The PDK used here is ASAP7 with modified .lib files: the timing, capacitance and power values were changed, while the .lef, .gds and wire RC files are unchanged. All results below are for the modified .lib, and differ from what the original PDK gives.

===== config.mk =====
export PLATFORM = asap7
export DESIGN_NAME = addsub_arbiter_flat
export DESIGN_NICKNAME = d
export VERILOG_FILES = /design/src/rtl/addsub_arbiter_if.sv /design/src/rtl/addsub_arbiter.sv /design/src/flat_wrapper.sv
export SDC_FILE = /design/constraint.sdc
export NUM_CORES = 1
export LEC_CHECK = 0
export BUFFER_PORTS_ARGS = -buffer_cell BUFx2_ASAP7_75t_R
export CAP_MARGIN = 10
export CORE_UTILIZATION = 30
export CORNER = TC
export CTS_BUF_LIST = BUFx8_ASAP7_75t_R
export DETAILED_ROUTE_END_ITERATION = 8
export PLACE_DENSITY = 0.57
export SLEW_MARGIN = 20
export SYNTH_ARGS = -nofsm -noshare
export SYNTH_HDL_FRONTEND = slang
export SYNTH_HIERARCHICAL = 1
export SYNTH_MINIMUM_KEEP_SIZE = 0
export SYNTH_SLANG_ARGS = --single-unit
export TC_NLDM_LIB_FILES = /design/modified/asap7sc7p5t_AO_RVT_TT_nldm_211120.lib /design/modified/asap7sc7p5t_INVBUF_RVT_TT_nldm_220122.lib /design/modified/asap7sc7p5t_OA_RVT_TT_nldm_211120.lib /design/modified/asap7sc7p5t_SIMPLE_RVT_TT_nldm_211120.lib /design/modified/asap7sc7p5t_SEQ_RVT_TT_nldm_220123.lib

===== constraint.sdc =====
# times in ps, capacitances in fF
create_clock -name clk -period 505 [get_ports clk]
set_input_delay 101 -clock clk [delete_from_list [all_inputs] [get_ports clk]]
set_output_delay 101 -clock clk [all_outputs]
set_load 1 [all_outputs]

===== src/rtl/addsub_arbiter_if.sv =====
// Two-requester operand channels plus one tagged response channel for addsub_arbiter.
// master = requesters/consumer side, slave = arbiter side.
interface addsub_arbiter_if;
  logic [1:0] req_valid;
  logic [1:0] req_ready;
  logic [1:0] req_op;
  logic [7:0] req_a;
  logic [7:0] req_b;
  logic       rsp_valid;
  logic       rsp_ready;
  logic       rsp_id;
  logic [3:0] rsp_s;
  logic       rsp_cout;
  logic       rsp_ovf;

  modport master (
    output req_valid, req_op, req_a, req_b, rsp_ready,
    input  req_ready, rsp_valid, rsp_id, rsp_s, rsp_cout, rsp_ovf
  );

  modport slave (
    input  req_valid, req_op, req_a, req_b, rsp_ready,
    output req_ready, rsp_valid, rsp_id, rsp_s, rsp_cout, rsp_ovf
  );
endinterface


===== src/rtl/addsub_arbiter.sv =====
// Shares one 4-bit ripple adder/subtractor between two requesters; accept edge T, rsp_valid after T+1.
// One op in flight; req_ready low until the response handshakes, response held while rsp_ready is low.
module addsub_arbiter #(
  parameter bit RR_EN = 1'b1
) (
  input logic             clk,
  input logic             rst,
  addsub_arbiter_if.slave bus
);

  typedef enum logic [1:0] {IDLE, EXEC, RESP} state_t;

  state_t     state_q, state_d;
  logic       prio_q, prio_d;
  logic [3:0] op_a_q, op_a_d;
  logic [3:0] op_b_q, op_b_d;
  logic       op_sub_q, op_sub_d;
  logic       id_q, id_d;
  logic [3:0] rsp_s_q, rsp_s_d;
  logic       rsp_cout_q, rsp_cout_d;
  logic       rsp_ovf_q, rsp_ovf_d;

  logic       grant;
  logic [1:0] req_ready_c;
  logic [3:0] sum;
  logic       carry;
  logic [3:0] b_eff;
  logic       ovf;

  four_bit_RCA_RCS u_rca (
    .a    (op_a_q),
    .b    (op_b_q),
    .cin  (op_sub_q),
    .s    (sum),
    .cout (carry)
  );

  // Overflow is judged against the operand the adder actually sees (inverted B on subtract).
  assign b_eff = op_sub_q ? ~op_b_q : op_b_q;
  assign ovf   = (op_a_q[3] == b_eff[3]) && (sum[3] != op_a_q[3]);

  always_comb begin
    grant = 1'b0;
    unique case (bus.req_valid)
      2'b10:   grant = 1'b1;
      2'b11:   grant = RR_EN ? prio_q : 1'b0;
      default: grant = 1'b0;
    endcase
  end

  always_comb begin
    state_d     = state_q;
    prio_d      = prio_q;
    op_a_d      = op_a_q;
    op_b_d      = op_b_q;
    op_sub_d    = op_sub_q;
    id_d        = id_q;
    rsp_s_d     = rsp_s_q;
    rsp_cout_d  = rsp_cout_q;
    rsp_ovf_d   = rsp_ovf_q;
    req_ready_c = 2'b00;

    unique case (state_q)
      IDLE: begin
        if (|bus.req_valid) begin
          req_ready_c[grant] = 1'b1;
          op_a_d   = grant ? bus.req_a[7:4] : bus.req_a[3:0];
          op_b_d   = grant ? bus.req_b[7:4] : bus.req_b[3:0];
          op_sub_d = bus.req_op[grant];
          id_d     = grant;
          // Pointer moves even for a lone requester so it never sticks on one side.
          prio_d   = RR_EN ? ~grant : prio_q;
          state_d  = EXEC;
        end
      end
      EXEC: begin
        rsp_s_d    = sum;
        rsp_cout_d = carry;
        rsp_ovf_d  = ovf;
        state_d    = RESP;
      end
      RESP: begin
        if (bus.rsp_ready) begin
          state_d = IDLE;
        end
      end
      default: state_d = IDLE;
    endcase
  end

  always_ff @(posedge clk) begin
    if (rst) begin
      state_q    <= IDLE;
      prio_q     <= 1'b0;
      op_a_q     <= 4'h0;
      op_b_q     <= 4'h0;
      op_sub_q   <= 1'b0;
      id_q       <= 1'b0;
      rsp_s_q    <= 4'h0;
      rsp_cout_q <= 1'b0;
      rsp_ovf_q  <= 1'b0;
    end else begin
      state_q    <= state_d;
      prio_q     <= prio_d;
      op_a_q     <= op_a_d;
      op_b_q     <= op_b_d;
      op_sub_q   <= op_sub_d;
      id_q       <= id_d;
      rsp_s_q    <= rsp_s_d;
      rsp_cout_q <= rsp_cout_d;
      rsp_ovf_q  <= rsp_ovf_d;
    end
  end

  assign bus.req_ready = rst ? 2'b00 : req_ready_c;
  assign bus.rsp_valid = (state_q == RESP);
  assign bus.rsp_id    = id_q;
  assign bus.rsp_s     = rsp_s_q;
  assign bus.rsp_cout  = rsp_cout_q;
  assign bus.rsp_ovf   = rsp_ovf_q;

  a_ready_onehot: assert property (@(posedge clk) disable iff (rst)
    $onehot0(bus.req_ready));

  a_rsp_hold: assert property (@(posedge clk) disable iff (rst)
    (bus.rsp_valid && !bus.rsp_ready) |=>
      (bus.rsp_valid && $stable({bus.rsp_id, bus.rsp_s, bus.rsp_cout, bus.rsp_ovf})));

endmodule

module four_bit_RCA_RCS (
  input  logic [3:0] a,
  input  logic [3:0] b,
  input  logic       cin,
  output logic [3:0] s,
  output logic       cout
);
  // Cin doubles as the subtract select: A + ~B + 1.
  logic [4:0] c;
  logic [3:0] bx;

  assign c[0] = cin;

  for (genvar i = 0; i < 4; i++) begin : g_fa
    assign bx[i]   = b[i] ^ cin;
    assign s[i]    = a[i] ^ bx[i] ^ c[i];
    assign c[i+1]  = (a[i] & bx[i]) | (c[i] & (a[i] ^ bx[i]));
  end

  assign cout = c[4];
endmodule

===== src/flat_wrapper.sv =====
// flat-port wrapper written by rule: the top's interface ports become plain ports
module addsub_arbiter_flat 
#(
  parameter bit RR_EN = 1'b1
)
  (clk, rst, bus_req_valid, bus_req_op, bus_req_a, bus_req_b, bus_rsp_ready, bus_req_ready, bus_rsp_valid, bus_rsp_id, bus_rsp_s, bus_rsp_cout, bus_rsp_ovf);
  addsub_arbiter_if bus_i ();
  input logic clk;
  input logic rst;
  input wire logic [$bits(bus_i.req_valid)-1:0] bus_req_valid;
  input wire logic [$bits(bus_i.req_op)-1:0] bus_req_op;
  input wire logic [$bits(bus_i.req_a)-1:0] bus_req_a;
  input wire logic [$bits(bus_i.req_b)-1:0] bus_req_b;
  input wire logic [$bits(bus_i.rsp_ready)-1:0] bus_rsp_ready;
  output wire logic [$bits(bus_i.req_ready)-1:0] bus_req_ready;
  output wire logic [$bits(bus_i.rsp_valid)-1:0] bus_rsp_valid;
  output wire logic [$bits(bus_i.rsp_id)-1:0] bus_rsp_id;
  output wire logic [$bits(bus_i.rsp_s)-1:0] bus_rsp_s;
  output wire logic [$bits(bus_i.rsp_cout)-1:0] bus_rsp_cout;
  output wire logic [$bits(bus_i.rsp_ovf)-1:0] bus_rsp_ovf;
  assign bus_i.req_valid = bus_req_valid;
  assign bus_i.req_op = bus_req_op;
  assign bus_i.req_a = bus_req_a;
  assign bus_i.req_b = bus_req_b;
  assign bus_i.rsp_ready = bus_rsp_ready;
  assign bus_req_ready = bus_i.req_ready;
  assign bus_rsp_valid = bus_i.rsp_valid;
  assign bus_rsp_id = bus_i.rsp_id;
  assign bus_rsp_s = bus_i.rsp_s;
  assign bus_rsp_cout = bus_i.rsp_cout;
  assign bus_rsp_ovf = bus_i.rsp_ovf;
  addsub_arbiter #(.RR_EN(RR_EN)) u_core (.clk(clk), .rst(rst), .bus(bus_i));
endmodule

===== asap7_excerpts/config.mk =====
# From asap7/config.mk (excerpt)
# A value set with ?= is a default, which the design's own settings replace.
export DONT_USE_CELLS          = *x1p*_ASAP7* *xp*_ASAP7*
export DONT_USE_CELLS          += SDF* ICG*
export IO_PLACER_H             ?= M4
export IO_PLACER_V             ?= M5
export MIN_ROUTING_LAYER       ?= M2
export MIN_CLK_ROUTING_LAYER   ?= M4
export MAX_ROUTING_LAYER       ?= M7

===== asap7_excerpts/tech.lef =====
# From asap7/lef/asap7_tech_1x_201209.lef (excerpt)
LAYER M1
  TYPE ROUTING ;
  DIRECTION VERTICAL ;
  PITCH 0.036 ;
  WIDTH 0.018 ;
END M1
LAYER M2
  TYPE ROUTING ;
  DIRECTION HORIZONTAL ;
  WIDTH 0.018 ;
  PITCH 0.045 0.036 ;
END M2
LAYER M3
  TYPE ROUTING ;
  DIRECTION VERTICAL ;
  PITCH 0.036 ;
  WIDTH 0.018 ;
END M3
LAYER M4
  TYPE ROUTING ;
  DIRECTION HORIZONTAL ;
  PITCH 0.048 ;
  WIDTH 0.024 ;
END M4
LAYER M5
  TYPE ROUTING ;
  DIRECTION VERTICAL ;
  PITCH 0.048 ;
  WIDTH 0.024 ;
END M5
LAYER M6
  TYPE ROUTING ;
  DIRECTION HORIZONTAL ;
  PITCH 0.064 ;
  WIDTH 0.032 ;
END M6
LAYER M7
  TYPE ROUTING ;
  DIRECTION VERTICAL ;
  PITCH 0.064 ;
  WIDTH 0.032 ;
  TYPE ROUTING ;
  DIRECTION VERTICAL ;
END M7
# From asap7/lef/asap7sc7p5t_28_R_1x_220121a.lef (excerpt)
SITE asap7sc7p5t
  CLASS CORE ;
  SIZE 0.054 BY 0.270 ;
END asap7sc7p5t

===== asap7_excerpts/setRC.tcl =====
# From asap7/setRC.tcl (excerpt)
# Resistance in kohm and capacitance in fF, per um of wire. Final timing uses extracted values instead.
set_layer_rc -layer M2 -resistance 4.62311E-02 -capacitance 1.84542E-01
set_layer_rc -layer M3 -resistance 3.63251E-02 -capacitance 1.53955E-01
set_layer_rc -layer M4 -resistance 2.03083E-02 -capacitance 1.89434E-01
set_layer_rc -layer M5 -resistance 1.93005E-02 -capacitance 1.71593E-01
set_layer_rc -layer M6 -resistance 1.18619E-02 -capacitance 1.76146E-01
set_layer_rc -layer M7 -resistance 1.25311E-02 -capacitance 1.47030E-01
set_wire_rc -signal -resistance 3.23151E-02 -capacitance 1.73323E-01
set_wire_rc -clock -resistance 5.13971E-02 -capacitance 1.44549E-01

===== asap7_excerpts/modified/cells.lib =====
/* modified .lib (not the original values) */
/* An excerpt, not the whole library; the values are the modified ones that the flow read. It holds,
   for a selection of cell families, the type with the most instances after synthesis (run 1). It
   also covers part of the worst setup path after synthesis (run 1). Some of that path's arcs have
   their delay table, with only the index points near the path's slews and loads. The other tables
   are samples, cut to their first index points. All files have the units and conditions of the
   first. Other cells, attributes and tables are omitted. */
/* /design/modified/asap7sc7p5t_AO_RVT_TT_nldm_211120.lib (modified) */
library (asap7sc7p5t_AO_RVT_TT_nldm_211120) {
  delay_model : table_lookup;
  capacitive_load_unit (1,ff);
  leakage_power_unit : "1pW";
  time_unit : "1ps";
  voltage_unit : "1V";
  input_threshold_pct_fall : 50;
  input_threshold_pct_rise : 50;
  nom_voltage : 0.7;
  output_threshold_pct_fall : 50;
  output_threshold_pct_rise : 50;
  slew_lower_threshold_pct_fall : 10;
  slew_lower_threshold_pct_rise : 10;
  slew_upper_threshold_pct_fall : 90;
  slew_upper_threshold_pct_rise : 90;
  lu_table_template (delay_template_7x7_x1) {
    variable_1 : input_net_transition;
    variable_2 : total_output_net_capacitance;
  }
  power_lut_template (power_template_7x7_x1) {
    variable_1 : input_transition_time;
    variable_2 : total_output_net_capacitance;
  }
  cell (AO221x1_ASAP7_75t_R) {
    area : 0.1458;
    leakage_power () {
      value : 63.8385;
    }
    pin (Y) {
      direction : output;
      function : "(A1 * A2) + (B1 * B2) + (C)";
      max_capacitance : 46.08;
      timing () {
        related_pin : "A1";
        timing_sense : positive_unate;
        timing_type : combinational;
        cell_rise (delay_template_7x7_x1) {
          index_1 ("5, 10");
          index_2 ("0.72, 1.44, 2.88");
          values ( \
            "13.1638, 15.1202, 18.4744", \
            "13.9045, 15.8592, 19.2132" \
          );
        }
      }
      internal_power () {
        related_pin : "C";
        when : "(!A1 * !A2 * !B1 * !B2)";
        rise_power (power_template_7x7_x1) {
          index_1 ("5, 10, 20");
          index_2 ("0.72, 1.44, 2.88");
          values ( \
            "0.0703073, 0.0731343, 0.0757882", \
            "0.0686181, 0.0713238, 0.0741645", \
            "0.0653324, 0.0672533, 0.0694228" \
          );
        }
      }
    }
    pin (A1) {
      direction : input;
      capacitance : 0.457753;
    }
    pin (A2) {
      direction : input;
      capacitance : 0.424478;
    }
    pin (B1) {
      direction : input;
      capacitance : 0.502301;
    }
    pin (B2) {
      direction : input;
      capacitance : 0.470405;
    }
    pin (C) {
      direction : input;
      capacitance : 0.467208;
    }
  }
}
/* /design/modified/asap7sc7p5t_INVBUF_RVT_TT_nldm_220122.lib (modified) */
library (asap7sc7p5t_INVBUF_RVT_TT_nldm_211120) {
  lu_table_template (delay_template_7x7_x1) {
    variable_1 : input_net_transition;
    variable_2 : total_output_net_capacitance;
  }
  cell (BUFx2_ASAP7_75t_R) {
    area : 0.0729;
    leakage_power () {
      value : 54.5704;
    }
    pin (Y) {
      direction : output;
      function : "A";
      max_capacitance : 92.16;
      timing () {
        related_pin : "A";
        timing_sense : positive_unate;
        timing_type : combinational;
        cell_rise (delay_template_7x7_x1) {
          index_1 ("10, 20");
          index_2 ("1.44, 2.88, 5.76, 11.52");
          values ( \
            "10.9842, 12.8895, 16.4609, 23.1353", \
            "12.8805, 14.7987, 18.2904, 24.9631" \
          );
        }
      }
    }
    pin (A) {
      direction : input;
      capacitance : 0.454137;
    }
  }
  cell (INVx1_ASAP7_75t_R) {
    area : 0.04374;
    leakage_power () {
      value : 24.0446;
    }
    pin (Y) {
      direction : output;
      function : "!A";
      max_capacitance : 46.08;
      timing () {
        related_pin : "A";
        timing_sense : negative_unate;
        timing_type : combinational;
        cell_rise (delay_template_7x7_x1) {
          index_1 ("5, 10, 20");
          index_2 ("0.72, 1.44, 2.88");
          values ( \
            "3.72986, 5.31428, 8.41077", \
            "4.69765, 6.27259, 9.34897", \
            "6.26033, 8.24504, 11.4289" \
          );
        }
      }
    }
    pin (A) {
      direction : input;
      capacitance : 0.675722;
    }
  }
}
/* /design/modified/asap7sc7p5t_OA_RVT_TT_nldm_211120.lib (modified) */
library (asap7sc7p5t_OA_RVT_TT_nldm_211120) {
  lu_table_template (delay_template_7x7_x1) {
    variable_1 : input_net_transition;
    variable_2 : total_output_net_capacitance;
  }
  power_lut_template (power_template_7x7_x1) {
    variable_1 : input_transition_time;
    variable_2 : total_output_net_capacitance;
  }
  cell (OA211x2_ASAP7_75t_R) {
    area : 0.11664;
    leakage_power () {
      value : 74.4696;
    }
    pin (Y) {
      direction : output;
      function : "(A1 * B * C) + (A2 * B * C)";
      max_capacitance : 92.16;
      timing () {
        related_pin : "A1";
        timing_sense : positive_unate;
        timing_type : combinational;
        cell_rise (delay_template_7x7_x1) {
          index_1 ("5, 10, 20");
          index_2 ("1.44, 2.88, 5.76");
          values ( \
            "15.6295, 18.1169, 22.2698", \
            "16.4666, 18.9571, 23.1051", \
            "18.3055, 20.7869, 24.9227" \
          );
        }
      }
      internal_power () {
        related_pin : "C";
        when : "(!A1 * A2 * B)";
        rise_power (power_template_7x7_x1) {
          index_1 ("5, 10, 20");
          index_2 ("1.44, 2.88");
          values ( \
            "0.135014, 0.139449", \
            "0.1336, 0.138134", \
            "0.132592, 0.136779" \
          );
        }
      }
    }
    pin (A1) {
      direction : input;
      capacitance : 0.541782;
    }
    pin (A2) {
      direction : input;
      capacitance : 0.573768;
    }
    pin (B) {
      direction : input;
      capacitance : 0.437131;
    }
    pin (C) {
      direction : input;
      capacitance : 0.448944;
    }
  }
}
/* /design/modified/asap7sc7p5t_SIMPLE_RVT_TT_nldm_211120.lib (modified) */
library (asap7sc7p5t_SIMPLE_RVT_TT_nldm_211120) {
  lu_table_template (delay_template_7x7_x1) {
    variable_1 : input_net_transition;
    variable_2 : total_output_net_capacitance;
  }
  cell (AND2x2_ASAP7_75t_R) {
    area : 0.08748;
    leakage_power () {
      value : 92.8673;
    }
    pin (Y) {
      direction : output;
      function : "(A * B)";
      max_capacitance : 92.16;
    }
    pin (A) {
      direction : input;
      capacitance : 0.396327;
    }
    pin (B) {
      direction : input;
      capacitance : 0.431584;
    }
  }
  cell (AND3x1_ASAP7_75t_R) {
    area : 0.08748;
    pin (Y) {
      direction : output;
      function : "(A * B * C)";
      max_capacitance : 46.08;
      timing () {
        related_pin : "B";
        timing_sense : positive_unate;
        timing_type : combinational;
        cell_rise (delay_template_7x7_x1) {
          index_1 ("10, 20, 40");
          index_2 ("0.72, 1.44");
          values ( \
            "17.3521, 20.0442", \
            "18.9806, 21.6573", \
            "21.7842, 24.5526" \
          );
        }
      }
    }
    pin (A) {
      direction : input;
      capacitance : 0.483599;
    }
    pin (B) {
      direction : input;
      capacitance : 0.453472;
    }
    pin (C) {
      direction : input;
      capacitance : 0.452878;
    }
  }
  cell (FAx1_ASAP7_75t_R) {
    area : 0.20412;
    leakage_power () {
      value : 86.9975;
    }
    pin (CON) {
      direction : output;
      function : "(!A * !B) + (!A * !CI) + (!B * !CI)";
      max_capacitance : 46.08;
      timing () {
        related_pin : "A";
        timing_sense : negative_unate;
        timing_type : combinational;
        cell_rise (delay_template_7x7_x1) {
          index_1 ("5, 10, 20");
          index_2 ("0.72, 1.44, 2.88");
          values ( \
            "11.0747, 14.3234, 20.7853", \
            "11.9972, 15.2769, 21.7309", \
            "13.6479, 16.9235, 23.4032" \
          );
        }
      }
    }
    pin (SN) {
      direction : output;
      function : "(A * B * !CI) + (A * !B * CI) + (!A * B * CI) + (!A * !B * !CI)";
      max_capacitance : 46.08;
    }
    pin (A) {
      direction : input;
      capacitance : 1.8635;
    }
    pin (B) {
      direction : input;
      capacitance : 2.03664;
    }
    pin (CI) {
      direction : input;
      capacitance : 1.52435;
    }
  }
  cell (NAND2x1_ASAP7_75t_R) {
    area : 0.08748;
    leakage_power () {
      value : 61.1278;
    }
    pin (Y) {
      direction : output;
      function : "(!A) + (!B)";
      max_capacitance : 46.08;
      timing () {
        related_pin : "B";
        timing_sense : negative_unate;
        timing_type : combinational;
        cell_rise (delay_template_7x7_x1) {
          index_1 ("5, 10, 20");
          index_2 ("0.72, 1.44");
          values ( \
            "5.97749, 8.15265", \
            "7.21502, 9.34971", \
            "9.44896, 11.9137" \
          );
        }
        cell_fall (delay_template_7x7_x1) {
          index_1 ("5, 10");
          index_2 ("0.72, 1.44");
          values ( \
            "4.63083, 6.14844", \
            "5.78205, 7.29489" \
          );
        }
      }
    }
    pin (A) {
      direction : input;
      capacitance : 0.821852;
    }
    pin (B) {
      direction : input;
      capacitance : 0.821975;
    }
  }
  cell (NOR2x1_ASAP7_75t_R) {
    area : 0.08748;
    leakage_power () {
      value : 47.5964;
    }
    pin (Y) {
      direction : output;
      function : "(!A * !B)";
      max_capacitance : 46.08;
      timing () {
        related_pin : "A";
        timing_sense : negative_unate;
        timing_type : combinational;
        cell_rise (delay_template_7x7_x1) {
          index_1 ("5, 10");
          index_2 ("0.72, 1.44, 2.88");
          values ( \
            "6.93212, 9.02769, 13.156", \
            "8.05518, 10.1673, 14.3171" \
          );
        }
      }
    }
    pin (A) {
      direction : input;
      capacitance : 0.871183;
    }
    pin (B) {
      direction : input;
      capacitance : 0.884947;
    }
  }
  cell (OR3x1_ASAP7_75t_R) {
    area : 0.08748;
    leakage_power () {
      value : 38.5267;
    }
    pin (Y) {
      direction : output;
      function : "(A) + (B) + (C)";
      max_capacitance : 46.08;
      timing () {
        related_pin : "A";
        timing_sense : positive_unate;
        timing_type : combinational;
        cell_rise (delay_template_7x7_x1) {
          index_1 ("5, 10, 20");
          index_2 ("0.72, 1.44");
          values ( \
            "12.3734, 15.2195", \
            "13.9318, 16.7725", \
            "16.6055, 19.4531" \
          );
        }
      }
    }
    pin (A) {
      direction : input;
      capacitance : 0.621084;
    }
    pin (B) {
      direction : input;
      capacitance : 0.580715;
    }
    pin (C) {
      direction : input;
      capacitance : 0.581015;
    }
  }
  cell (XNOR2x1_ASAP7_75t_R) {
    area : 0.17496;
    leakage_power () {
      value : 102.233;
    }
    pin (Y) {
      direction : output;
      function : "(A * B) + (!A * !B)";
      max_capacitance : 46.08;
      timing () {
        related_pin : "A";
        timing_sense : positive_unate;
        timing_type : combinational;
        when : "B";
        cell_rise (delay_template_7x7_x1) {
          index_1 ("5, 10");
          index_2 ("0.72, 1.44");
          values ( \
            "16.3919, 18.2397", \
            "17.6126, 19.3792" \
          );
        }
      }
    }
    pin (A) {
      direction : input;
      capacitance : 1.53476;
    }
    pin (B) {
      direction : input;
      capacitance : 1.53151;
    }
  }
}
/* /design/modified/asap7sc7p5t_SEQ_RVT_TT_nldm_220123.lib (modified) */
library (asap7sc7p5t_SEQ_RVT_TT_nldm_220123) {
  lu_table_template (delay_template_7x7) {
    variable_1 : input_net_transition;
    variable_2 : total_output_net_capacitance;
  }
  power_lut_template (passive_power_template_7x1) {
    variable_1 : input_transition_time;
  }
  cell (DFFHQNx1_ASAP7_75t_R) {
    area : 0.2916;
    leakage_power () {
      value : 179.195;
    }
    pin (QN) {
      direction : output;
      function : "IQN";
      max_capacitance : 46.08;
      timing () {
        related_pin : "CLK";
        timing_sense : non_unate;
        timing_type : rising_edge;
        cell_rise (delay_template_7x7) {
          index_1 ("5, 10, 20");
          index_2 ("0.72, 1.44, 2.88");
          values ( \
            "23.9117, 26.3968, 30.4444", \
            "24.7918, 27.2797, 31.3282", \
            "26.4535, 28.9422, 32.9902" \
          );
        }
      }
    }
    pin (CLK) {
      direction : input;
      capacitance : 0.394031;
      internal_power () {
        when : "(!D * !QN)";
        fall_power (passive_power_template_7x1) {
          index_1 ("5, 10, 20");
          values ( \
            "0.476285, 0.473436, 0.46854" \
          );
        }
      }
    }
    pin (D) {
      direction : input;
      capacitance : 0.463822;
    }
    ff (IQN,IQNN) {
      clocked_on : "CLK";
      next_state : "!D";
    }
  }
}

Results with the modified .lib:
Yosys cells after proc, flatten, opt, wreduce, memory -nomap -nowiden

Index checks and enable logic that the tools add are counted.

$add $sub $neg: 0
Multiply operators: 0
Divide/modulo/power cells: 0
$lt $le $gt $ge: 2
Equality and inequality tests: 8
Shift operators: 0
Muxes and demuxes: 14
Bitwise logic cells: 26
Reduce and logical (&&, ||, !) cells: 6

Operators with widths:

| operator                                                                     | count |
|---|---|
| 4-bit 2-to-1 mux                                                             | 3 |
| 1-bit bitwise XOR                                                            | 12 |
| 2-bit 2-to-1 mux                                                             | 5 |
| 1-bit AND                                                                    | 8 |
| 2-bit equality test, second input constant                                   | 3 |
| 2-bit case mux with 3 select lines                                           | 1 |
| 4-bit inverter                                                               | 1 |
| 1-bit bitwise OR                                                             | 4 |
| 2-bit AND reduction                                                          | 2 |
| 1-bit 2-to-1 mux                                                             | 3 |
| 2-bit by 1-bit equality test with 1-bit output, second input constant        | 1 |
| 1-bit logical AND                                                            | 2 |
| 2-bit logical NOT                                                            | 1 |
| 1-bit by 2-bit less-than comparator with 1-bit output, second input constant | 1 |
| 2-bit by 1-bit inequality test with 1-bit output, second input constant      | 1 |
| 2-bit inequality test, second input constant                                 | 1 |
| 1-bit case mux with 2 select lines                                           | 1 |
| 2-bit OR reduction                                                           | 1 |
| 1-bit demux with 1-bit select                                                | 1 |
| 1-bit equality test                                                          | 1 |
| 1-bit greater-or-equal comparator, second input constant                     | 1 |
| 1-bit inequality test                                                        | 1 |
| 1-bit inverter                                                               | 1 |

Bits in registers: 19
Bits in latches: 0
Bits in writable memories: 0
Bits in read-only memories: 0
Output and inout port bits: 10
Memories: 0

Longest topological paths before layout

Gate-level depths: netlist (run 1).

Depth after elaboration: 11
Gate-level depth with buffers: 9
Mapped depth without buffers: 9

Modules after synthesis

The synthesis (run 1) kept the hierarchy.

Modules (own cells, without submodules):

| module           | times used | cells each | area an instance (µm²) | seq. area each (µm²) |
|---|---|---|---|---|
| addsub_arbiter   | 1          | 103        | 13.545                 | 5.540 |
| four_bit_RCA_RCS | 1          | 13         | 1.677                  | 0.000 |

Worst setup path after synthesis (run 1)

OpenSTA, ideal clock, no wires.

Path kind: input-to-output
From: input port bus_req_valid[0]
To: output port bus_req_ready[0]
Data arrival time: 147.1 ps
Data required time: 404.0 ps
Slack: 256.9 ps
Stages on the path: 4
Cell sequence: NAND2x1 > NAND2x1 > BUFx2 > AND3x1

Word-level cells in the longest chain between the ends: 9
Elaborated cells on any way between the ends: 12
Those cells by class: order compare: 2; eq/ne: 2; mux: 6; reduce/logical: 2

RTL lines:

| item                                                                                                                                    | line                  | RTL |
|---|---|---|
| from (decl)                                                                                                                             | flat_wrapper.sv:10    | `input wire logic [$bits(bus_i.req_valid)-1:0] bus_req_valid;` |
| 2-bit equality test                                                                                                                     | addsub_arbiter.sv:44  | `unique case (bus.req_valid)` |
| 1-bit case mux with 2 select lines                                                                                                      | addsub_arbiter.sv:44  |  |
| 1-bit by 2-bit less-than comparator with 1-bit output (implied by the code) / 1-bit greater-or-equal comparator (equally long branches) | addsub_arbiter.sv:66  | `req_ready_c[grant] = 1'b1;` |
| 1-bit logical AND (implied by the code)                                                                                                 | addsub_arbiter.sv:66  |  |
| 1-bit 2-to-1 mux (implied by the code)                                                                                                  | addsub_arbiter.sv:66  |  |
| 1-bit demux with 1-bit select                                                                                                           | addsub_arbiter.sv:66  |  |
| 2-bit 2-to-1 mux (*)                                                                                                                    | addsub_arbiter.sv:65  | `if (\|bus.req_valid) begin` |
| 2-bit 2-to-1 mux (*)                                                                                                                    | addsub_arbiter.sv:63  | `unique case (state_q)` |
| 2-bit 2-to-1 mux (*)                                                                                                                    | addsub_arbiter.sv:115 | `assign bus.req_ready = rst ? 2'b00 : req_ready_c;` |
| to (decl)                                                                                                                               | flat_wrapper.sv:15    | `output wire logic [$bits(bus_i.req_ready)-1:0] bus_req_ready;` |

Every way passes the cells marked *; elsewhere a longest branch is shown, timed or not.

Final worst setup path (run 1)

Same ends and word-level chain as after synthesis.

Use of the excerpt's cells after synthesis (run 1)

Instances and area:

| library cell     | count | area of all instances (µm²) |
|---|---|---|
| INVx1            | 23    | 1.006 |
| DFFHQNx1         | 19    | 5.540 |
| OA211x2          | 15    | 1.750 |
| AND2x2           | 10    | 0.875 |
| AO221x1          | 9     | 1.312 |
| NAND2x1          | 5     | 0.437 |
| BUFx2            | 4     | 0.292 |
| FAx1             | 3     | 0.612 |
| XNOR2x1          | 3     | 0.525 |
| OR3x1            | 2     | 0.175 |
| AND3x1           | 1     | 0.087 |
| NOR2x1           | 1     | 0.087 |
| other types (12) | 21    | 2.522 |
| all cells        | 116   | 15.222 |

Cell delays on the worst setup path before layout (run 1)

OpenSTA, ideal clock, no wires.

Path kind: input-to-output
Input arrival: 101.0 ps

Arcs:

| library cell | arc    | transitions  | input slew (ps) | load capacitance (fF) | arc delay (ps) | output arrival (ps) |
|---|---|---|---|---|---|---|
| NAND2x1      | B -> Y | rise -> fall | 0.0             | 1.36                  | 4.8            | 105.8 |
| NAND2x1      | B -> Y | fall -> rise | 8.7             | 0.97                  | 7.7            | 113.5 |
| BUFx2        | A -> Y | rise -> rise | 10.6            | 4.25                  | 14.7           | 128.2 |
| AND3x1       | B -> Y | rise -> rise | 13.1            | 1.00                  | 18.9           | 147.1 |

Data arrival time: 147.1 ps
Data required time: 404.0 ps
Slack: 256.9 ps

Results with the modified .lib:
==> results of run 1 <==
-- layout make-up --
class	instances	area, µm²	area share [%]
timing repair buffer	32	2.333	12.30
multi-input combinational	67	8.004	42.20
tap	52	1.516	7.994
clock buffer	3	0.5249	2.767
clock inverter	1	0.04374	0.2306
inverter	23	1.006	5.304
sequential	19	5.540	29.21
-- registers in the layout (all words and copies together) (netlist names) --
| register | count |
|---|---|
| u_core/bus.rsp_s | 4 |
| u_core/op_a_q | 4 |
| u_core/op_b_q | 4 |
| u_core/state_q | 2 |
| u_core/bus.rsp_cout | 1 |
| u_core/bus.rsp_id | 1 |
| u_core/bus.rsp_ovf | 1 |
| u_core/op_sub_q | 1 |
| u_core/prio_q | 1 |
-- worst max-delay path, cell delays in order --
cell and delay (ps):
BUFx2 11, NAND2x1 17, NAND2x1 27, AND3x1 22, BUFx2 11
-- layer usage --
| metal | up-vias | GRT usage (%) |
|---|---|---|
| M1 | 438 | - |
| M3 | 50 | 6.844 |
| M5 | 0 | 0.9510 |
| M4 | 6 | 3.161 |
| M2 | 515 | 9.240 |
| M7 | - | 0 |
| M6 | 0 | 0 |
-- path summary, 6_finish.rpt --
check | endpoint | slack, ps | cells after the start
worst max-delay path | bus_req_ready[0] | 215 | 5
worst max register to register | u_core/bus.rsp_ovf$_SDFFE_PP0P_ | 291 | 8
worst min-delay path | u_core/bus.rsp_ovf$_SDFFE_PP0P_ | 29 | 1
worst min register to register | u_core/bus.rsp_ovf$_SDFFE_PP0P_ | 29 | 1
-- cell usage in the layout, fill, tap and decap left out --
master	Yosys	final
BUFx2	4	32
INVx1	23	24
DFFHQNx1	19	19
OA211x2	15	15
AND2x2	10	10
AO221x1	9	9
NAND2x1	5	5
AO21x1	5	5
BUFx8	0	3
XNOR2x1	3	3
FAx1	3	3
OA21x2	2	2
AND4x2	2	2
AOI21x1	2	2
OR3x1	2	2
XOR2x1	2	2
AND2x4	1	1
AND3x1	1	1
NOR2x1	1	1
OAI21x1	1	1
OR2x2	1	1
NAND3x1	1	1
AOI211x1	1	1
-- logic make-up after synthesis --
kind of cell	synth area share, %
AO/OA/AOI/OAI	27.78
buffers and inverters	11.02
AND/OR/NAND/NOR	15.04
flip-flops	36.40
XOR/XNOR	5.747
adder cells (fa/ha/maj)	4.023
-- where the power goes --
group / internal, W / switching [W] / leakage [nW] / total (W)
Clock: 0.0000165 / 0.0000119 / 0.299 / 0.0000284
Sequential: 0.0000441 / 0.00000281 / 3.35 / 0.0000469
Combinational: 0.0000185 / 0.0000202 / 4.62 / 0.0000388
Total: 0.0000791 / 0.0000350 / 8.27 / 0.000114
-- metrics by stage --
| stage | setup slack, ps | area (µm²) | utilization (%) | hold WS [ps] |
|---|---|---|---|---|
| 2_1_floorplan | 256.9 | 15.22 | - | 26.66 |
| 3_3_place_gp | 218.8 | 18.40 | 37.05 | 29.31 |
| 3_5_place_dp | 216.2 | 18.40 | 37.05 | 29.15 |
| 4_1_cts | 215.9 | 18.97 | 38.20 | 29.53 |
| 5_1_grt | 211.0 | 18.97 | 38.20 | 30.85 |
| 6_report | 214.5 | 18.97 | 38.20 | 29.34 |
==> summary.md, run 1 <==
| Metric | Value |
|---|---|
| Final period util | around 58% |
| CP arrival | 189 ps |
| Top post-synthesis cells by area | DFFHQNx1, OA211x2, AO221x1 |
| Diodes inserted | 0 |
| MaxCap Viol Count | 0 |
| Post-CTS resize count | 0 |
| Worst-Skew Late Latency | 24 ps |
| Via count | 1009 |
| Hold WC Path Type | flip-flop to flip-flop |
| Setup violators final | 0 |
| Status | completed |
| Routed WL | ~270 µm |
| Measured slew at the worst slew-check pin | 52.98 ps |
| CP startpoint kind | input port |
| DR WL M4 | 33 µm |
| Die Area | 83.23 µm² |
| HP Start | u_core/bus.rsp_ovf$_SDFFE_PP0P_ |
| Area Overhead vs Synth | 24.61% |
| H-tree levels | 1 |
| GRT Total Usage | 4.092% |
| CTS root buffer | BUFx8 |
| Synthesis Warnings | 34 |
| Syn_area_per_cell | 0.1312 µm² |
| Setup Skew | 0.7768 ps |
| Worst EP required | 404 ps |
| Vias in the first global route | 994 |
| Hold_buf cts | 0 |
| Max-slew violations | 0 |
| FF-to-FF Start | u_core/op_sub_q$_SDFFE_PP0P_ |
| Yosys top cell by area | DFFHQNx1 |
| Die Wd | about 9 µm |
| PortBufs | 32 |
| Setup TNS | 0 ps |
| WL M3 | between 100 and 150 µm |
| Max transition margin | between 80 and 90% |
| Synth top cells by count | INVx1, DFFHQNx1, OA211x2 |
| Clk sink count | 19 |
| Fillers | 257 |
| FF+latch count, synth | 19 |
| Final net count | 172 |
| Syn Inst Count | 116 |
| Synth Flop Type | DFFHQNx1 |
| TritonRoute pass-1 iters | 3 |
| DRT antenna net count | 0 |
| Boundary pin count | 33 |
| Sequential area share after synthesis | 36.40% |
| Wirelength per Cell | 1.360 µm |
| F_max | 3442 MHz |
| Overall power | 0.0001141 W |
| Worst setup EP type | primary output |
| Routability cong. | 0.4935 |
| Unrepaired setup endpoints after global routing | false |
| Grt ovf | 0 |
| Highest routed layer | M5 |
| Most common cell in the netlist | INVx1 |
| Tmin final | just under 300 ps |
| Core Area | 49.66 µm² |
| Worst vdd ir | 1051 µV |
| PwrDens | 6016 nW/µm² |
| Ys async rst share | 0% |
| First-pass GRT wire length | 451 µm |
| Die Height | 9.123 µm |
| Leak pwr | approximately 8.3 nW |
| CTS clock-pin slew for the worst setup and hold paths | between 7 and 8 ps |
| Iter 0 DRT Violations | 49 |
| M2 wire length | 122 µm |
| Final Hold Fails | 0 |
| Post-DP HPWL | 232.1 µm |
| Drt via density | 5.122 |
| Crit Path Max Fanout | 11 |
| Final cell count without fillers | 197 |
| Initial core utilization | 30.65% |
| Post-synth cell types | 24 |
| CTS tree | built |
| Mapped cell area | 15.22 µm² |
| Largest net degree at the start of global routing | 19 |
| Post-synth top area share | a little over a third |
| Placed cell count | slightly below 200 |
| Total CTS buffers | 3 |
| Mapped Nets | 142 |
| DRC Markers | 0 |
| CP Class | input port to primary output |
| Share of cells above drive strength 1 | 45.52% |
| Post-CTS Setup Bufs | 0 |
| Crit path from | bus_req_valid[0] |
| CTS max path bufs | 2 |
| Rows | 26 |
Power figures use the tool's default switching activity.
==> inputs of run 2 (changes only) <==
PLACE_DENSITY = 0.59   (was 0.57)
clock period = 250 ps   (was 505 ps; I/O delays follow)
Results with the modified .lib:
==> run 2 against run 1 <==
Sequential share of layout area is the same. Hold slack lost 0.94 ps. First-iteration DRC count shrank 24%. Critical path type is now flip-flop to flip-flop. Largest cell class unchanged.
==> summary.md, run 2 (synthesis gave the netlist of run 1 again) <==
| Metric | Value |
|---|---|
| Cell mode on critical path | FAx1 |
| Die Wd | 9.123 µm (unchanged) |
| Worst setup EP type | flip-flop |
| Post-CTS Setup Bufs | 0 (unchanged) |
| Leak pwr | 8.269 nW (unchanged) |
| Unrepaired setup endpoints after global routing | false |
| Setup violators final | 0 (unchanged) |
| CP Class | flip-flop to flip-flop |
| Worst EP required | 268 ps (-136 ps) |
| Worst vdd ir | 2903 µV (+180%) |
| CTS root buffer | BUFx8 |
| Die Area | 83.23 µm² (unchanged) |
| Post-DP HPWL | 220.3 µm (-5.1%) |
| Cell depth of the worst flop-to-flop path | 8 (unchanged) |
| Wirelength per Cell | 1.294 µm (-4.9%) |
| DRC Markers | 0 (unchanged) |
| Rows | 26 (unchanged) |
| Final instance area | 18.97 µm² (unchanged) |
| Die Height | 9.123 µm (unchanged) |
| CP arrival | 230 ps (+40 ps) |
| F_max | 4722 MHz |
| Final period util | about 85% |
| Final net count | 172 (unchanged) |
| Reg2Reg Setup Slack | 38 ps (-253 ps) |
| Largest net degree at the start of global routing | 19 (unchanged) |
| Max-slew violations | 0 (unchanged) |
| Slowest stage cell on the critical path | FAx1 |
| Final Hold Fails | 0 (unchanged) |
| DRT antenna net count | 0 (unchanged) |
| Boundary pin count | 33 (unchanged) |
| H-tree levels | 1 (unchanged) |
| Setup TNS | 0 ps (unchanged) |
| TritonRoute pass-1 iters | 4 (+1) |
| CTS tree | built |
| Hold WC Path Type | flip-flop to flip-flop |
| Post-CTS resize count | 0 (unchanged) |
| Overall power | 0.0002314 W (+100%) |
| Grt ovf | 0 (unchanged) |
| Area post-placement | 18.40 µm² (unchanged) |
| Drt via density | 5.244 (+2.4%) |
| Vias in the first global route | 1067 (+7.3%) |
| CP startpoint kind | flip-flop |
| HP Start | u_core/bus.rsp_ovf$_SDFFE_PP0P_ |
| Measured slew at the worst slew-check pin | 52.49 ps (-0.4920 ps) |
| Diodes inserted | 0 (unchanged) |
| Worst path cell trace | INVx1 -> XNOR2x1 -> FAx1 -> FAx1 -> FAx1 -> OR3x1 -> AND4x2 -> AOI211x1 |
| Via count | 1033 (+2.4%) |
| Hold Path Sink | u_core/bus.rsp_ovf$_SDFFE_PP0P_ |
| CTS clock-pin slew for the worst setup and hold paths | 8 ps (about the same) |
| Routability cong. | 0.4838 (-2.0%) |
| Final cell count without fillers | 197 (unchanged) |
| GRT Total Usage | 4.033% (-0.058 points) |
| PwrDens | 12200 nW/µm² (+100%) |
| Worst-Skew Late Latency | 25 ps (about the same) |
| Area Overhead vs Synth | 24.61% (unchanged) |
| Initial core utilization | 30.65% (unchanged) |
| Status | completed |
| WL M3 | 105 µm (-1.9%) |
| CTS max path bufs | 2 (unchanged) |
| Max transition margin | 83.60% (+0.15 points) |
| Setup Skew | 1.081 ps (+0.3046 ps) |
| Share of cells above drive strength 1 | 45.52% (unchanged) |
| WHS Path Cells | 1 (unchanged) |
| DR WL M4 | 26 µm (-21%) |
| MaxCap Viol Count | 0 (unchanged) |
| Max incr delay on CP | 44 ps (+17 ps) |
| M2 wire length | 110 µm (-9.8%) |
| Reg-to-Reg End | u_core/bus.rsp_ovf$_SDFFE_PP0P_ |
| Crit Path Max Fanout | 5 (-6) |
| Fillers | 256 (-0.39%) |
| Core Area | 49.66 µm² (unchanged) |
| Hold_buf cts | 0 (unchanged) |
| Commonest non-fill, non-tap cell in the layout | BUFx2 |
| FF-to-FF Start | u_core/op_sub_q$_SDFFE_PP0P_ |
| First-pass GRT wire length | 458 µm (+1.6%) |
| Routed WL | 255 µm (-4.9%) |
| Hold Slack | 28.40 ps (-0.9384 ps) |
| Placed cell count | 193 (unchanged) |
| Commonest cells after routing, fill and taps aside | BUFx2, INVx1, DFFHQNx1 |
| PortBufs | 32 (unchanged) |
| Total CTS buffers | 3 (unchanged) |
| Clk sink count | 19 (unchanged) |
| Tmin final | roughly 210 ps |
| Iter 0 DRT Violations | 37 (-24%) |
run 2: cell counts in the layout (fill, tap and decap cells not counted):
Identical to the previous run, type by type.
run 2: area by class of cell:
| class | count | area (µm²) | share of cell area, % |
|---|---|---|---|
| clock buffer | 3 | 0.5249 | 2.767 |
| clock inverter | 1 | 0.04374 | 0.2306 |
| inverter | 23 | 1.006 | 5.304 |
| multi-input combinational | 67 | 8.004 | 42.20 |
| sequential | 19 | 5.540 | 29.21 |
| tap | 52 | 1.516 | 7.994 |
| timing repair buffer | 32 | 2.333 | 12.30 |
run 2: metal layers:
layer  GRT usage [%]  up-vias  part of all wire [%]
M3             6.918       47                    41
M2             8.949      539                    43
M1                 -      440                     -
M7                 0        -                     0
M5             2.202        0                   4.3
M4             1.868        7                    10
M6                 0        0                     0
run 2: stage by stage:
stage	setup WS, ps	utilization [%]
2_1_floorplan	48.27	-
3_3_place_gp	41.04	37.05
3_5_place_dp	34.96	37.05
4_1_cts	36.88	38.20
5_1_grt	27.16	38.20
6_report	38.21	38.20
run 2: critical path: cells and delay by family, from the launching register on:
family	cells	cell delay, ps
adders and majority gates	3	81
buffers and inverters	1	17
DFF	1	29
xor gates and xnor gates	1	25
and+or+nand+nor	2	46
AOI/OAI and AO/OA	1	6
run 2: worst max-delay path by stage:
stage,from,end,cells past startpoint
2_1_floorplan,u_core/op_sub_q$_SDFFE_PP0P_,u_core/bus.rsp_ovf$_SDFFE_PP0P_,8
4_1_cts,u_core/op_sub_q$_SDFFE_PP0P_,u_core/bus.rsp_ovf$_SDFFE_PP0P_,8
3_3_place_gp,u_core/op_sub_q$_SDFFE_PP0P_,u_core/bus.rsp_ovf$_SDFFE_PP0P_,8
6_report,u_core/op_sub_q$_SDFFE_PP0P_,u_core/bus.rsp_ovf$_SDFFE_PP0P_,8
3_5_place_dp,u_core/op_sub_q$_SDFFE_PP0P_,u_core/bus.rsp_ovf$_SDFFE_PP0P_,8
5_1_grt,u_core/op_sub_q$_SDFFE_PP0P_,u_core/bus.rsp_ovf$_SDFFE_PP0P_,8
run 2: report_power, final:
| part | leakage (nW) | switching (W) | internal [W] | total, W |
|---|---|---|---|---|
| combinational | 4.62 | 0.0000407 | 0.0000374 | 0.0000781 |
| sequential | 3.35 | 0.00000565 | 0.0000890 | 0.0000947 |
| clock | 0.299 | 0.0000252 | 0.0000333 | 0.0000586 |
| total | 8.27 | 0.0000716 | 0.000160 | 0.000231 |
==> inputs of run 3 (changes only) <==
clock period = 170 ps   (was 250 ps; I/O delays follow)
Results with the modified .lib:
==> run 3 against run 2 <==
The flow now finishes with violations (negative setup slack). Combinational power up 66%. Hold slack worse by 10 ps. Sequential power up 46%. Largest cell class unchanged. Highest routed layer unchanged.
==> summary.md, run 3 (synthesis gave the netlist of run 1 again) <==
| Metric | Value |
|---|---|
| Pint | 0.0002462 W (+54%) |
| MaxCap Viol Count | 0 (unchanged) |
| Setup Skew | 0.7801 ps (-0.3013 ps) |
| Max-slew violations | 0 (unchanged) |
| Post-DP HPWL | 225 µm (+2.1%) |
| Drt via density | 5.135 (-2.1%) |
| Final cell count without fillers | 208 (+5.6%) |
| Sw power | 0.0001082 W (+51%) |
| Die Height | 9.123 µm (unchanged) |
| Final Hold Fails | 0 (unchanged) |
| Tmin final | 174.3 ps (-37.48 ps) |
| Status | finished with violations |
| Grt ovf | 0 (unchanged) |
| Core Area | 49.66 µm² (unchanged) |
| CP startpoint kind | flip-flop |
| PortBufs | 32 (unchanged) |
| First-pass GRT wire length | 477 µm (+4.1%) |
| Overall power | 0.0003545 W (+53%) |
| CTS max path bufs | 2 (unchanged) |
| Die Area | 83.23 µm² (unchanged) |
| Worst EP required | 187 ps (-80 ps) |
| CTS root buffer | BUFx8 |
| Max transition margin | 87.58% (+4.0 points) |
| Net Sw Frac | 30.54% (-0.39 points) |
| Placement Setup Slack | -7.985 ps (-42.94 ps) |
| Area Overhead vs Synth | 31.22% |
| Clk network pwr share | 24.4% (-0.9 points) |
| CTS tree | built |
| Measured slew at the worst slew-check pin | 39.74 ps (-12.75 ps) |
| Routed WL | 264 µm (+3.5%) |
| Worst vdd ir | 3230 µV (+11%) |
| Failing checks | negative setup slack |
| DRT antenna net count | 0 (unchanged) |
| Seq pwr share | 38.9% (-2.0 points) |
| Commonest non-fill, non-tap cell in the layout | BUFx2 |
| Routability cong. | 0.4915 (+1.6%) |
| Die Wd | 9.123 µm (unchanged) |
| Boundary pin count | 33 (unchanged) |
| Worst setup EP type | flip-flop |
| Commonest cells after routing, fill and taps aside | BUFx2, INVx1, DFFHQNx1 |
| Rows | 26 (unchanged) |
| Hold WC Path Type | input port to flip-flop |
| Via count | 1068 (+3.4%) |
| M2 wire length | 118 µm (+7.3%) |
| Vias in the first global route | 1092 (+2.3%) |
| Worst-Skew Late Latency | 25 ps (about the same) |
| Diodes inserted | 0 (unchanged) |
| CTS clock-pin slew for the worst setup and hold paths | 8 ps (about the same) |
| F_max | 5737 MHz (+22%) |
| Highest routed layer | M5 |
| Placed cell count | 203 (+5.2%) |
| Largest net degree at the start of global routing | 17 (-2) |
| Final net count | 183 (+6.4%) |
| TritonRoute pass-1 iters | 2 (-2) |
| DRC Markers | 0 (unchanged) |
| Crit Path Max Fanout | 3 (-2) |
| Cell depth of the worst flop-to-flop path | 8 (unchanged) |
| Util after Layout | 40.22% (+2.0 points) |
| Unrepaired setup endpoints after global routing | true |
| Initial core utilization | 30.65% (unchanged) |
| Post-layout worst setup margin | -4.306 ps (-42.52 ps) |
| Final period util | 102.5% (+18 points) |
| Comb pwr share | 36.7% (+2.9 points) |
| Final instance area | 19.97 µm² (+5.3%) |
| CP arrival | 192 ps (-38 ps) |
| WHS Path Cells | 2 (+1) |
| H-tree levels | 1 (unchanged) |
| WL M3 | 104 µm (-0.95%) |
| Share of cells above drive strength 1 | 50.00% (+4.5 points) |
| Setup violators final | 1 (+1) |
| PwrDens | 17750 nW/µm² (+45%) |
| CP Class | flip-flop to flip-flop |
| Iter 0 DRT Violations | 35 (-5.4%) |
| GRT Total Usage | 4.346% (+0.31 points) |
| Clk sink count | 19 (unchanged) |
| Total CTS buffers | 3 (unchanged) |
| DR WL M4 | 31 µm (+19%) |
| Leak pwr | 8.861 nW (+7.2%) |
| Wirelength per Cell | 1.269 µm (-1.9%) |
| Area post-placement | 19.29 µm² (+4.8%) |
## run 3: changes by cell type in the layout (fill, tap and decap cells not counted)
cell	before	now
BUFx4f	0	1
INVx2	0	1
INVx1	24	23
BUFx3	0	10
## run 3: what timing repair did
| action | 4_1_cts | 5_1_grt |
|---|---|---|
| hold buffers | 0 | 0 |
| setup endpoints to repair | 1 | 1 |
| pin swaps | 5 | 1 |
| setup buffers | 1 | 0 |
| resized for setup | 1 | 0 |
## run 3: final timing paths
kind / to / slack (ps) / start
max: u_core/bus.rsp_ovf$_SDFFE_PP0P_ / -4 / u_core/op_sub_q$_SDFFE_PP0P_
min: u_core/bus.rsp_id$_SDFFE_PP0P_ / 18 / rst
max reg2reg: u_core/bus.rsp_ovf$_SDFFE_PP0P_ / -4 / u_core/op_sub_q$_SDFFE_PP0P_
min reg2reg: u_core/bus.rsp_ovf$_SDFFE_PP0P_ / 29 / u_core/bus.rsp_ovf$_SDFFE_PP0P_
## run 3: power by group through the flow
stage | combinational, W | clock (W) | sequential (W)
final | 0.000130 | 0.0000864 | 0.000138
after global routing | 0.000139 | 0.0000910 | 0.000139
after CTS | 0.000132 | 0.0000875 | 0.000138
after detailed placement | 0.000130 | 0 | 0.000140
after global placement | 0.000129 | 0 | 0.000140
after floorplan | 0.000101 | 0 | 0.000140
## run 3: per-layer routing
| metal | track usage (%) | up-vias |
|---|---|---|
| M1 | - | 461 |
| M2 | 9.633 | 544 |
| M6 | 0 | 0 |
| M4 | 2.443 | 10 |
| M7 | 0 | - |
| M5 | 2.302 | 0 |
| M3 | 7.177 | 53 |
## run 3: layout make-up
cell class                      instances  area [µm²]
Multi-Input combinational cell         67       8.004
Clock buffer                            3      0.5249
Sequential cell                        19       5.540
Timing Repair Buffer                   43       3.324
Fill cell                             263       29.68
Tap cell                               52       1.516
Clock inverter                          1     0.04374
Inverter                               23       1.021
## run 3: worst max-delay path, stage by stage, from the launching register on
cell and delay [ps]:
DFFHQNx1 28, INVx2 7, XNOR2x1 20, FAx1 13
FAx1 18, FAx1 32, OR3x1 28, AND4x2 14
AOI211x1 6
## run 3: metrics by stage
stage	setup TNS (ps)	hold slack (ps)
after global routing	-12.84	18.83
after global placement	-4.560	28.37
after CTS	-5.743	18.81
final	-4.306	18.23
after detailed placement	-7.985	28.39
after floorplan	-21.35	26.74
